$ cat src/rtl/gpu_arb_mux_n.sv
// gpu_arb_mux_n: registered N:1 valid/ready stream mux with round-robin or fixed-priority arbitration and packet lock
module gpu_arb_mux_n #(
  parameter int NUM_INPUTS = 4,
  parameter int DATA_WIDTH = 32,
  parameter int ARB_MODE = 0
) (
  input  logic                                  i_clk,
  input  logic                                  i_rst,
  input  logic [NUM_INPUTS-1:0]                 i_valid,
  input  logic [NUM_INPUTS-1:0][DATA_WIDTH-1:0] i_data,
  input  logic [NUM_INPUTS-1:0]                 i_last,
  output logic [NUM_INPUTS-1:0]                 o_ready,
  output logic                                  o_valid,
  output logic [DATA_WIDTH-1:0]                 o_data,
  output logic                                  o_last,
  output logic [$clog2(NUM_INPUTS)-1:0]         o_sel,
  input  logic                                  i_ready
);
  localparam int SW = $clog2(NUM_INPUTS);
  if (NUM_INPUTS < 2 || (NUM_INPUTS & (NUM_INPUTS - 1)) != 0) begin : g_bad_n
    $fatal(1, "gpu_arb_mux_n: NUM_INPUTS must be a power of two >= 2");
  end
  logic          locked;
  logic [SW-1:0] lock_idx, ptr, gnt, cand;
  logic          gnt_v, ld, acc;
  assign ld = !o_valid || i_ready;
  always_comb begin
    gnt = lock_idx;
    gnt_v = locked;
    cand = '0;
    if (!locked)
      for (int i = NUM_INPUTS; i >= 1; i--) begin
        cand = (ARB_MODE == 1) ? SW'(i - 1) : ptr + SW'(i);
        if (i_valid[cand]) begin
          gnt = cand;
          gnt_v = 1'b1;
        end
      end
  end
  assign acc = ld && gnt_v && i_valid[gnt];
  assign o_ready = (ld && gnt_v) ? {{(NUM_INPUTS-1){1'b0}}, 1'b1} << gnt : '0;
  always_ff @(posedge i_clk) begin
    if (i_rst) begin
      o_valid <= 1'b0;
      o_data <= '0;
      o_last <= 1'b0;
      o_sel <= '0;
      locked <= 1'b0;
      lock_idx <= '0;
      ptr <= SW'(NUM_INPUTS - 1);
    end else if (ld) begin
      o_valid <= acc;
      if (acc) begin
        o_data <= i_data[gnt];
        o_last <= i_last[gnt];
        o_sel <= gnt;
        locked <= !i_last[gnt];
        lock_idx <= gnt;
        if (i_last[gnt]) ptr <= gnt;
      end
    end
  end
endmodule
$ cat config.mk
export PLATFORM = asap7
export DESIGN_NAME = gpu_arb_mux_n
export DESIGN_NICKNAME = d
export VERILOG_FILES = /design/src/rtl/gpu_arb_mux_n.sv
export SDC_FILE = /design/constraint.sdc
export NUM_CORES = 1
export LEC_CHECK = 0
export ABC_AREA = 1
export BUFFER_PORTS_ARGS = -buffer_cell BUFx4_ASAP7_75t_R
export CORE_MARGIN = 1
export CORE_UTILIZATION = 45
export CORNER = TC
export DETAILED_ROUTE_END_ITERATION = 16
export HOLD_SLACK_MARGIN = 5.0
export PLACE_DENSITY = 0.87
export SETUP_SLACK_MARGIN = 10.0
export SYNTH_ARGS = -nofsm -noshare
export SYNTH_HDL_FRONTEND = slang
export SYNTH_SLANG_ARGS = --single-unit
$ cat constraint.sdc
# times in ps, capacitances in fF
create_clock -name i_clk -period 310 [get_ports i_clk]
set_input_delay 0 -clock i_clk [delete_from_list [all_inputs] [get_ports i_clk]]
set_output_delay 0 -clock i_clk [all_outputs]
set_load 1 [all_outputs]
; ---- Word level (Yosys, flattened, before mapping)
; Index checks and enable logic that the tools add are counted.
[totals]
in_bits = 139
out_inout_bits = 40
elab_cells = 47
register_bits = 39
[classes]
n_reduce_logical = 7
magnitude_cmp = 5
n_addsub = 3
shift = 1
n_mux = 25
[op_table]
columns = op, count
row1 = 32-bit binary-select mux with 2-bit select, 1
row2 = 32-bit 2-to-1 mux, 1
row3 = 2-bit by 3-bit less-than comparator with 1-bit output (second input constant), 5
row4 = 1-bit binary-select mux with 2-bit select, 6
row5 = 1-bit 2-to-1 mux, 11
row6 = 2-bit 2-to-1 mux, 5
row7 = 2-bit adder (second input constant), 2
row8 = 4-bit 2-to-1 mux, 1
row9 = 1-bit by 2-bit left shift with 4-bit output (first input constant), 1
row10 = 3-bit AND reduction, 1
row11 = 2-bit by 1-bit adder with 2-bit output (second input constant), 1
row12 = 1-bit logical AND, 2
row13 = 1-bit logical NOT, 2
row14 = 2-bit AND reduction, 1
row15 = 1-bit logical OR, 1

; ---- Longest topological paths before layout
; Gate-level depths: netlist of run 1.
[depth]
depth_word = 11
ltp_mapped = 13
ltp_nobuf = 12

; ---- Worst setup path before layout of run 1
; Ideal clock, no wire load.
[synth_timing]
path_type = reg2reg
startpoint = register ptr[0]
endpoint = register o_data[15]
t_arrival_ps = 320.4
stages_incl_launch_ff = 12
path_buffers = 2
path_slack_ps = -31.9
period_less_slack_ps = 341.9
setup_ps = 21.5
required_time_ps = 288.5
path_cell_list = DFFHQNx1 -> BUFx6f -> XNOR2x2 -> OAI21x1 -> NOR2x1 -> OAI21x1 -> NAND2x2 -> AOI21x1 -> NAND2x2 -> BUFx6f -> AO21x1 -> AOI21x1
[synth_via]
elab_chain_len = 11
word_cells_on_any_way = 28
classes_between = add/sub (3) / mux (22) / reduce/logical (3)
[synth_rtl]
columns = element, line
row1 = from (decl), 24  ; logic [SW-1:0] lock_idx, ptr, gnt, cand;
row2 = from (signal assigned), 50  ; ptr <= SW'(NUM_INPUTS - 1);
row3 = from (signal assigned), 59  ; if (i_last[gnt]) ptr <= gnt;
row4 = 2-bit adder or 1-bit binary-select mux with 2-bit select (tied branches), "33, 34"
row5 = 1-bit binary-select mux with 2-bit select or 1-bit 2-to-1 mux (tied branches), 34  ; if (i_valid[cand]) begin
row6 = 1-bit 2-to-1 mux (not written as such) or 2-bit 2-to-1 mux (tied branches), 34
row7 = 2-bit 2-to-1 mux (3 in a row), 34
row8 = 2-bit 2-to-1 mux, 31  ; if (!locked)
row9 = 1-bit binary-select mux with 2-bit select, 40  ; assign acc = ld && gnt_v && i_valid[gnt];
row10 = 1-bit 2-to-1 mux (not written as such), 40
row11 = 1-bit logical AND, 40
row12 = 2-bit AND reduction (no source line), n/a
row13 = to (signal assigned), 54  ; o_data <= i_data[gnt];
row14 = to (decl), 14  ; output logic [DATA_WIDTH-1:0] o_data,
; Several ways; a longest one is shown, not always the timed one. The select of a mux whose other input is x is not followed.
; A chain may end at the register's enable or synchronous reset.

; ---- Worst setup path in the final report of run 1
[layout_timing]
startpoint = register ptr[0]
endpoint = register o_data[30]
; Same word-level chain as after synthesis.

==> summary.txt, run 1 <==
Logic synthesis
  – Asr flop ratio synth: 0%
  – Synth Register Bits: 39
  – Compound-Gate Fraction of Synth Area: 30.7%
  – Post-synth top cells: NAND2x1, AO21x1, INVx1
  – Mapped Cells: 508
  – Adder-cell share of the synthesized area: 0%
  – Yosys top cell by area: NAND2x1
  – Post-synth cell types: 22
  – Register area share after synthesis: 21.5%
  – Largest family of logic cells by synthesized area: simple AND/OR/NAND/NOR gates
  – Synth top area cells: NAND2x1, DFFHQNx1, AO21x1
  – Yosys warning total: 1
  – Ys flop type: DFFHQNx1
  – Syn nets: 647
  – Yosys top cell area share: 31.0%
  – Most common cell in the netlist: NAND2x1
  – Synthesized area per cell: 0.104 sq um
  – Syn Std Cell Area: 52.8 sq um
  – Post-synthesis xor/xnor area fraction: 0.608%
  – Post-synthesis simple-gate area fraction: 36.4%

Min path
  – Hold WC Path Type: in -> reg

Timing
  – Setup TNS: -1259 ps
  – Final Setup Violations: 43
  – Fin Hold WS: 5.05 ps
  – Min Tclk post-route: 346 ps
  – Max-slew headroom at the worst pin: 69.6%
  – RSZ-0062 raised after global routing: yes
  – Final Hold Fails: 0
  – Max-slew violation count: 0
  – Final worst setup slack: -35.8 ps
  – Slew @ Worst Pin: 97.3 ps
  – Clock Skews: 3.34 ps
  – Final Cycle Share: 112%
  – Fmax: 2890 MHz

Clocking
  – CTS tree: built
  – Clock Path Buffers: 2
  – CTS clk-pin slew, worst paths: 24 ps
  – TritonCTS buffer count: 5
  – H-tree Lvls: 2
  – CTS Root Buffer Type: BUFx4
  – Clock latency on the worst-skew pair: 56 ps
  – Clock Sinks: 39

Critical path
  – Crit-path cells: BUFx3 > XNOR2x2 > OAI21x1 > NOR2x1 > OAI21x1 > NAND2x2 > AOI21x1 > NAND2x2 > BUFx12f > AO21x1 > AOI21x1
  – CP Class: reg -> reg
  – Critical Path Slowest Stage Cell: DFFHQNx1
  – Critical Path Sink Type: register
  – Arrival time at the worst endpoint: 387 ps
  – Worst endpoint required time: 352 ps
  – CP Launch Type: register
  – Crit path max fanout: 29
  – Max stage delay on crit path: 65 ps

Route
  – Pre-antenna DRT Iters: 2
  – M2 wire length: 450 microns
  – Routed len/inst: 1.73 microns
  – Vias/cell: 6.03
  – Vias: 4870
  – Final ANT Viol Nets: 0
  – Initial DRC Count: 58
  – Aggregate routed wire length: 1.39 mm
  – DRC viols: 0
  – M4 wire length: 206 microns
  – DR WL M3: 645 microns

Final layout
  – Ant. Diodes: 0
  – Final instance area: 79.5 sq um
  – Area of the multi-input gates: 36.2 sq um
  – Area grow syn2layout: 50.5%
  – Register area: 11.4 sq um
  – Filler cells: 631
  – Fraction of layout cells with a size suffix above 1: 38.4%
  – Final Net Count: 868

Global routing
  – First-pass GRT wire length: 2.23 mm
  – Vias in the first global route: 4871
  – Largest net degree at the start of global routing: 40
  – Congestion Overflow GR: 0
  – Tot GR Track Use: 10.3%

Floorplanning
  – Initial Utilization: 46.4%
  – I/O pins: 179
  – Die Y: 12.8 microns
  – CORE AREA: 114 sq um
  – DIE WIDTH: 12.8 microns
  – Die Footprint: 165 sq um
  – Cell Rows: 39

Pwr
  – Pwr Total: 1.50 mW
  – Power Density: 18900 nW/um^2
  – Leakage power: 75.2 nW
  – Max IR drop VDD: 12.1 mV

Placed design
  – Cell Area, Placed: 74.0 sq um
  – I/O Buffers: 178
  – Hpwl dp: 1.12 mm
  – GP Congestion: 0.544

Status
  – Failing checks: setup timing
  – Outcome: finished with violations

Job
  – Max-Cap Viols: 0
[worst max-delay path: cells and delay by family (launching register included)]
kind / cells / cell delay (ps)
compound gates: 5 / 103
xor+xnor: 1 / 40
buf+inv: 2 / 57
flops: 1 / 65
simple gates: 3 / 56
[power by group]
part / leakage (nW) / total, mW / switching [mW] / internal (mW)
registers: 8.78 / 0.236 / 0.0147 / 0.221
clock network: 0.938 / 0.0930 / 0.0489 / 0.0441
logic: 65.5 / 1.18 / 0.602 / 0.574
total: 75.2 / 1.50 / 0.665 / 0.840
[state kept, by name, summed over array words and instances (netlist names)]
| signal | count |
|---|---|
| o_last | 1 |
| locked | 1 |
| o_sel | 2 |
| o_data | 32 |
| o_valid | 1 |
| ptr | 2 |
[kinds of logic after synthesis]
group / after synthesis
compound gates: 162
buf+inv: 89
simple gates: 216
flops: 39
xor+xnor: 2
[cell type report]
class / instances / share of cell area [%]
clock buffers: 8 / 1.03
inverters: 53 / 3.03
multi-input cells: 380 / 45.6
flip-flops and latches: 39 / 14.3
well taps: 78 / 2.86
repair buffers: 250 / 33.1
[metrics by stage]
| stage | utilization [%] | std cells | setup slack (ps) |
|---|---|---|---|
| 6_report | 69.9 | 808 | -35.8 |
| 5_1_grt | 69.9 | 808 | -46.2 |
| 4_1_cts | 68.4 | 787 | -30.8 |
| 3_5_place_dp | 65.1 | 765 | -29.8 |
| 3_3_place_gp | 65.1 | 765 | -23.5 |
| 2_1_floorplan | - | 508 | -27.1 |
[metal layers]
| metal | GRT usage, % | vias up | part of all wire (%) |
|---|---|---|---|
| M7 | 0 | - | 0 |
| M6 | 0 | 0 | 0 |
| M5 | 4.19 | 0 | 6.6 |
| M4 | 6.92 | 93 | 15 |
| M3 | 20.1 | 357 | 46 |
| M2 | 19.6 | 2374 | 32 |
| M1 | - | 2046 | - |
[timing repair]
item	4_1_cts	5_1_grt
resized for setup	34	7
hold buffers	2	18
setup buffers	9	3
hold endpoints to repair	36	22
pin swaps	14	2
gates cloned	3	0
setup endpoints to repair	43	43
[layout by cell type, fill, tap and decap left out, drive strengths merged]
cell type / Yosys / layout
NAND3: 1 / 1
OAI21: 13 / 13
NOR2: 18 / 18
AO21: 97 / 97
AND2: 2 / 2
AOI21: 47 / 47
NAND2: 190 / 190
XNOR2: 1 / 1
XOR2: 1 / 1
AOI22: 1 / 1
INV: 53 / 53
AOI211: 2 / 2
DFFHQN: 39 / 39
OA21: 2 / 2
AND3: 5 / 5
BUF: 36 / 258
[worst paths after layout]
check,from,end,slack (ps),depth (start not counted)
min,i_data[3],o_data[3],5,5
min reg2reg,o_sel[0],o_sel[0],68,1
max,ptr[0],o_data[30],-36,11
max reg2reg,ptr[0],o_data[30],-36,11
Note: power is estimated with default switching activity, not from simulation.
==> inputs of run 2 (changes only) <==
--- a/config.mk
+++ b/config.mk
@@ -13,7 +13,9 @@
 export DETAILED_ROUTE_END_ITERATION = 16
 export HOLD_SLACK_MARGIN = 5.0
 export PLACE_DENSITY = 0.87
+export REMOVE_ABC_BUFFERS = 1
 export SETUP_SLACK_MARGIN = 10.0
+export SKIP_CTS_REPAIR_TIMING = 1
 export SYNTH_ARGS = -nofsm -noshare
 export SYNTH_HDL_FRONTEND = slang
 export SYNTH_SLANG_ARGS = --single-unit
==> constraint.sdc (replaced) <==
# times in ps, capacitances in fF
create_clock -name i_clk -period 310 [get_ports i_clk]
set_input_delay 15.5 -clock i_clk [delete_from_list [all_inputs] [get_ports i_clk]]
set_output_delay 15.5 -clock i_clk [all_outputs]
set_load 1 [all_outputs]
==> run 2 against run 1 <==
Against the previous run:
- the flow still finishes with violations (setup timing)
- final area is 1.3% higher
- first-iteration DRC count is 10% higher
- wire length is 1.1% higher
- clock-buffer cell count stayed put
- sequential share of layout area is 0.18 points lower
- largest cell class unchanged
- utilization is 0.91 points higher
- non-clock buffer count is 1 lower
- clock power is 4.8% higher
- critical path type unchanged
- flip-flop and latch count stayed put
- via count is 2.8% higher
- power is 9.7% higher
- sequential power hardly changed
==> summary.txt, run 2 (same netlist as run 1, synthesis figures left out) <==
Final layout
  – Ant. Diodes: 0 (unchanged)
  – Final Net Count: 867 (-0.12%)
  – Area grow syn2layout: 52.5%
  – Most frequent cells in the layout: NAND2x1, BUFx4, AO21x1, INVx1, AOI21x1
  – Top reg by flops: o_data
  – Max reg flops: 32 (unchanged)
  – Final instance area: 80.5 sq um (+1.3%)
  – Filler cells: 625 (-0.95%)
  – Fraction of layout cells with a size suffix above 1: 38.0% (-0.36 points)
  – Non-filler cells, final: 807 (-0.12%)
  – Most common cell after layout, fill and taps aside: NAND2x1
  – Top flop regs: o_data (32), o_sel (2), ptr (2)
  – Area of the multi-input gates: 36.0 sq um (-0.68%)
  – Register area: 11.4 sq um (unchanged)

Route
  – M2 wire length: 430 microns (-4.4%)
  – Aggregate routed wire length: 1.41 mm (+1.1%)
  – M4 wire length: 186 microns (-9.7%)
  – Pre-antenna DRT Iters: 3 (+1)
  – DR WL M3: 689 microns (+6.8%)
  – Vias: 5007 (+2.8%)
  – DRC viols: 0 (unchanged)
  – Initial DRC Count: 64 (+10%)
  – Vias/cell: 6.20 (+2.9%)
  – Final ANT Viol Nets: 0 (unchanged)
  – Routed len/inst: 1.75 microns (+1.3%)

Timing
  – Fin Hold WS: 12.7 ps (+7.69 ps)
  – Final worst setup slack: -58.8 ps (-23.0 ps)
  – Max-slew violation count: 0 (unchanged)
  – Fmax: 2710 MHz (-6.2%)
  – Max-slew headroom at the worst pin: 59.1% (-10 points)
  – Final Hold Fails: 0 (unchanged)
  – Clock Skews: 3.00 ps (-0.339 ps)
  – Setup TNS: -2147 ps (-888 ps)
  – Min Tclk post-route: 369 ps (+23.0 ps)
  – Slew @ Worst Pin: 131 ps (+33.4 ps)
  – Final Setup Violations: 43 (unchanged)
  – Final Cycle Share: 119% (+7.4 points)
  – RSZ-0062 raised after global routing: yes

Pwr
  – Net switching power: 694 uW (+4.2%)
  – Pint: 958 uW (+14%)
  – Clk pwr share: 5.9% (-0.3 points)
  – Max IR drop VDD: 10.7 mV (-11%)
  – Power Density: 20500 nW/um^2 (+8.3%)
  – Combinational group share of total power: 79.8% (+1.7 points)
  – Leakage power: 77.3 nW (+2.9%)
  – Pwr Total: 1.65 mW (+9.7%)
  – Switching share of power: 42.0% (-2.2 points)
  – Sequential share of power: 14.3% (-1.4 points)

Critical path
  – Arrival time at the worst endpoint: 410 ps (+22 ps)
  – CP Launch Type: register
  – Delay-heaviest family, CP: buffers and inverters
  – Crit-path cells: BUFx3 > XNOR2x2 > OAI21x1 > OAI21x1 > INVx1 > NAND2x1 > AOI21x1 > BUFx3 > NAND2x2 > NAND2x2 > BUFx6f > BUFx24 > AO21x1 > AOI21x1
  – Crit path depth: 14 (+3)
  – Max stage delay on crit path: 77 ps (+12 ps)
  – Critical Path Sink Type: register
  – Critical Path Slowest Stage Cell: DFFHQNx2
  – Buf/Inv on CP: 5 (+3)
  – Reg2Reg Depth: 14 (+3)
  – CP Class: reg -> reg
  – Crit path max fanout: 6 (-79%)
  – Worst endpoint required time: 351 ps (about the same)

Floorplanning
  – CORE AREA: 114 sq um (unchanged)
  – Initial Utilization: 46.4% (unchanged)
  – Cell Rows: 39 (unchanged)
  – Die Footprint: 165 sq um (unchanged)
  – I/O pins: 179 (unchanged)
  – Die Y: 12.8 microns (unchanged)
  – DIE WIDTH: 12.8 microns (unchanged)

Clocking
  – Clock latency on the worst-skew pair: 56 ps (about the same)
  – CTS clk-pin slew, worst paths: 23 ps (about the same)
  – CTS Root Buffer Type: BUFx4
  – CTS tree: built
  – TritonCTS buffer count: 5 (unchanged)
  – Clock Sinks: 39 (unchanged)
  – H-tree Lvls: 2 (unchanged)
  – Clock Path Buffers: 2 (unchanged)

Global routing
  – Congestion Overflow GR: 0 (unchanged)
  – Tot GR Track Use: 9.89% (-0.45 points)
  – Largest net degree at the start of global routing: 44 (+10%)
  – Vias in the first global route: 4970 (+2.0%)
  – First-pass GRT wire length: 2.15 mm (-3.5%)

Placed design
  – I/O Buffers: 178 (unchanged)
  – Dpl cells: 767 (+0.26%)
  – Hpwl dp: 1.11 mm (-1.4%)
  – Cell Area, Placed: 74.4 sq um (+0.63%)
  – GP Congestion: 0.573 (+5.3%)

Status
  – Outcome: finished with violations
  – Failing checks: setup timing

Job
  – Max-Cap Viols: 0 (unchanged)

Min path
  – Hold path depth: 2 (-3)
  – Hold WC Path Type: in -> reg
-- run 2: layer usage --
layer  share of wire [%]  up-vias  track usage (%)
M1                     -     2045                -
M7                     0        -                0
M5                   7.3        2             4.31
M6                     0        0                0
M2                    30     2523             18.1
M3                    49      321             19.9
M4                    13      116             6.24
-- run 2: area by class of cell --
type,instances,share of cell area (%)
timing repair buffer,249,34.3
sequential,39,14.1
inverter,53,2.99
multi-input combinational,380,44.7
clock buffer,8,1.07
tap,78,2.83
-- run 2: final timing paths --
kind / startpoint / endpoint / slack, ps
worst max register to register: ptr[1] / o_data[15] / -59
worst max-delay path: ptr[1] / o_data[15] / -59
worst min register to register: o_sel[0] / o_sel[0] / 66
worst min-delay path: i_rst / o_data[29] / 13
-- run 2: metrics by stage --
step	setup WS [ps]	util (%)
final	-58.8	70.8
after global routing	-67.4	70.8
after CTS	-80.9	66.2
after detailed placement	-38.4	65.5
after global placement	-24.9	65.5
after floorplan	-325	-
-- run 2: power by group through the flow --
stage | Combinational (mW) | Clock (mW) | Sequential, mW
detailed placement | 1.06 | 0 | 0.243
floorplan | 0.733 | 0 | 0.248
global placement | 1.05 | 0 | 0.242
finish | 1.32 | 0.0975 | 0.236
global route | 1.37 | 0.103 | 0.239
CTS | 1.06 | 0.0979 | 0.236
-- run 2: worst reg2reg max path, stage delays in order (launching register included) --
cell and delay [ps]:
DFFHQNx2 77, BUFx3 28, XNOR2x2 32, OAI21x1 13
OAI21x1 17, INVx1 12, NAND2x1 16, AOI21x1 15
BUFx3 22, NAND2x2 12, NAND2x2 20, BUFx6f 24
BUFx24 25, AO21x1 27, AOI21x1 12
==> inputs of run 3 (changes only) <==
--- a/config.mk
+++ b/config.mk
@@ -5,14 +5,13 @@
 export SDC_FILE = /design/constraint.sdc
 export NUM_CORES = 1
 export LEC_CHECK = 0
-export ABC_AREA = 1
 export BUFFER_PORTS_ARGS = -buffer_cell BUFx4_ASAP7_75t_R
 export CORE_MARGIN = 1
 export CORE_UTILIZATION = 45
 export CORNER = TC
 export DETAILED_ROUTE_END_ITERATION = 16
 export HOLD_SLACK_MARGIN = 5.0
-export PLACE_DENSITY = 0.87
+export PLACE_DENSITY = 0.88
 export REMOVE_ABC_BUFFERS = 1
 export SETUP_SLACK_MARGIN = 10.0
 export SKIP_CTS_REPAIR_TIMING = 1
==> run 3 against run 2 <==
Against the previous run:
- the run still ends with setup timing unresolved
- synthesized cell count down 6.9%
- maximum frequency up 0.20%
- critical path depth down 4
- clock-buffer cell count unchanged
- area after synthesis down 5.7%
- wire length down 0.57%
- first-iteration DRC count up 72%
- worst setup slack better by 0.74 ps
- utilization down 1.1 points
- combinational power down 13%
- largest power group unchanged
==> summary.txt, run 3 <==
Clocking
  – Clock Sinks: 39 (unchanged)
  – Clock latency on the worst-skew pair: 54 ps (-2 ps)
  – TritonCTS buffer count: 5 (unchanged)
  – CTS tree: built
  – H-tree Lvls: 2 (unchanged)
  – Clock Path Buffers: 2 (unchanged)
  – CTS clk-pin slew, worst paths: 37 ps (+14 ps)
  – CTS Root Buffer Type: BUFx2

Placed design
  – Dpl cells: 739 (-3.7%)
  – I/O Buffers: 178 (unchanged)
  – Hpwl dp: 1.08 mm (-2.5%)
  – GP Congestion: 0.539 (-6.0%)

Route
  – DRC viols: 0 (unchanged)
  – Vias: 4961 (-0.92%)
  – Pre-antenna DRT Iters: 3 (unchanged)
  – Initial DRC Count: 110 (+72%)
  – Vias/cell: 6.49 (+4.7%)
  – Final ANT Viol Nets: 0 (unchanged)
  – Aggregate routed wire length: 1.40 mm (-0.57%)
  – Routed len/inst: 1.84 microns (+5.0%)

Timing
  – Clock Skews: 5.45 ps (+2.46 ps)
  – Setup TNS: -2186 ps (-38.5 ps)
  – Final Hold Fails: 0 (unchanged)
  – RSZ-0062 raised after global routing: yes
  – Final Cycle Share: 119% (-0.24 points)
  – Final Setup Violations: 42 (-2.3%)
  – Slew @ Worst Pin: 138 ps (+6.96 ps)
  – Fin Hold WS: 9.44 ps (-3.29 ps)
  – Fmax: 2720 MHz (+0.20%)
  – Final worst setup slack: -58.1 ps (+0.736 ps)
  – Max-slew violation count: 0 (unchanged)
  – Min Tclk post-route: 368 ps (-0.736 ps)
  – Max-slew headroom at the worst pin: 57.0% (-2.2 points)

Final layout
  – Post-layout util: 69.7% (-1.1 points)
  – Ant. Diodes: 0 (unchanged)
  – Register area: 11.4 sq um (-0.13%)
  – Max reg flops: 32 (unchanged)
  – Filler cells: 593 (-5.1%)
  – Top reg by flops: o_data
  – Most common cell after layout, fill and taps aside: BUFx4
  – Non-filler cells, final: 764 (-5.3%)
  – Area grow syn2layout: 50.5%
  – Most frequent cells in the layout: BUFx4, INVx1, OA211x2, NAND2x1, BUFx3
  – Top flop regs: o_data (32), o_sel (2), ptr (2)
  – Area of the multi-input gates: 29.8 sq um (-17%)
  – Fraction of layout cells with a size suffix above 1: 54.8% (+17 points)
  – Final Net Count: 826 (-4.7%)

Logic synthesis
  – Mapped Cells: 473 (-6.9%)
  – Syn Std Cell Area: 49.8 sq um (-5.7%)
  – Yosys warning total: 1 (unchanged)
  – Synth Register Bits: 39 (unchanged)
  – Post-synth top cells: INVx1, OA211x2, NAND2x1
  – Synth top area cells: DFFHQNx1, OA211x2, NAND2x1
  – Asr flop ratio synth: 0% (unchanged)
  – Ys flop type: DFFHQNx1
  – Register area share after synthesis: 22.9% (+1.3 points)
  – Synthesized area per cell: 0.105 sq um (+1.2%)
  – Post-synth cell types: 25 (+14%)
  – Most common cell in the netlist: INVx1
  – Yosys top cell by area: DFFHQNx1
  – Yosys top cell area share: 22.9% (-8.1 points)

Critical path
  – Critical Path Sink Type: register
  – Critical Path Slowest Stage Cell: DFFHQNx1
  – CP Class: reg -> reg
  – Buf/Inv on CP: 3 (-2)
  – Crit path max fanout: 6 (unchanged)
  – Delay-heaviest family, CP: compound AO/OA/AOI/OAI gates
  – Crit-path cells: BUFx3 > OR2x2 > OA22x2 > OA211x2 > AO21x2 > BUFx6f > BUFx6f > OA211x2 > OR5x1 > OAI21x1
  – Arrival time at the worst endpoint: 409 ps (about the same)
  – Flop2flop setup slack: -58 ps (about the same)
  – CP Launch Type: register
  – Worst endpoint required time: 351 ps (about the same)
  – Max stage delay on crit path: 62 ps (-15 ps)

Pwr
  – Leakage power: 74.4 nW (-3.8%)
  – Power Density: 19900 nW/um^2 (-3.1%)
  – Max IR drop VDD: 8.43 mV (-21%)
  – Pwr Total: 1.49 mW (-9.8%)

Floorplanning
  – I/O pins: 179 (unchanged)
  – DIE WIDTH: 12.5 microns (-2.5%)
  – Cell Rows: 38 (-2.6%)
  – Initial Utilization: 46.3% (-0.13 points)
  – CORE AREA: 107 sq um (-5.5%)
  – Die Y: 12.5 microns (-2.5%)
  – Die Footprint: 157 sq um (-4.9%)

Min path
  – Hold WC Path Type: in -> reg

Global routing
  – Congestion Overflow GR: 0 (unchanged)
  – Largest net degree at the start of global routing: 70 (+59%)
  – Vias in the first global route: 4901 (-1.4%)
  – Tot GR Track Use: 10.5% (+0.61 points)
  – First-pass GRT wire length: 2.16 mm (+0.47%)

Job
  – Max-Cap Viols: 0 (unchanged)

Status
  – Outcome: finished with violations
  – Failing checks: setup timing
==> run 3: changes by cell type after synthesis, moves of 7 or more <==
cell,before,now
OA211x2,0,70
NOR2x1,17,2
OAI21x1,13,36
BUFx2,17,24
NAND2x1,187,69
AO21x1,97,6
OR2x2,0,35
AOI21x1,47,3
OR5x1,0,32
INVx1,51,111
==> run 3: area by class of cell <==
cell class | count | area share (%)
Multi-Input combinational cell | 282 | 39.7
Timing Repair Buffer | 248 | 34.8
Sequential cell | 39 | 15.2
Inverter | 111 | 6.48
Tap cell | 76 | 2.96
Clock buffer | 8 | 0.895
==> run 3: final timing paths <==
kind | startpoint | end | cells past startpoint
worst min-delay path | i_ready | o_valid | 4
worst min register to register | o_data[4] | o_data[4] | 2
worst max register to register | ptr[1] | o_data[22] | 10
worst max-delay path | ptr[1] | o_data[22] | 10
==> run 3: worst reg2reg max path: stages, from the launching register on <==
cell and delay, ps:
DFFHQNx1 62, BUFx3 26, OR2x2 23, OA22x2 25, OA211x2 40, AO21x2 37
BUFx6f 25, BUFx6f 19, OA211x2 35, OR5x1 52, OAI21x1 11
==> run 3: logic make-up after synthesis <==
logic type	share of synthesized area (%)
compound gates	31.1
buf+inv	17.4
flops	22.9
simple gates	28.6
==> run 3: metrics by stage <==
step / worst slack [ps] / cell area [sq um]
floorplan: -872 / 45.9
finish: -58.1 / 74.9
detailed placement: -57.5 / 71.7
global placement: -50.2 / 71.7
CTS: -73.1 / 72.3
global route: -71.0 / 74.9
==> run 3: power breakdown <==
part	internal (mW)	switching [mW]	total, mW	leakage, nW
Sequential	0.236	0.0241	0.260	8.75
Clock	0.0312	0.0490	0.0803	0.682
Combinational	0.626	0.522	1.15	64.9
==> run 3: layer usage <==
layer	part of all wire (%)	wire, microns	up-vias	track usage, %
M5	7.1	100	0	4.25
M4	14	190	109	3.15
M2	33	456	2458	22.2
M1	-	-	2016	-
M3	47	654	378	21.5
M6	0	0	0	0
M7	0	0	-	0
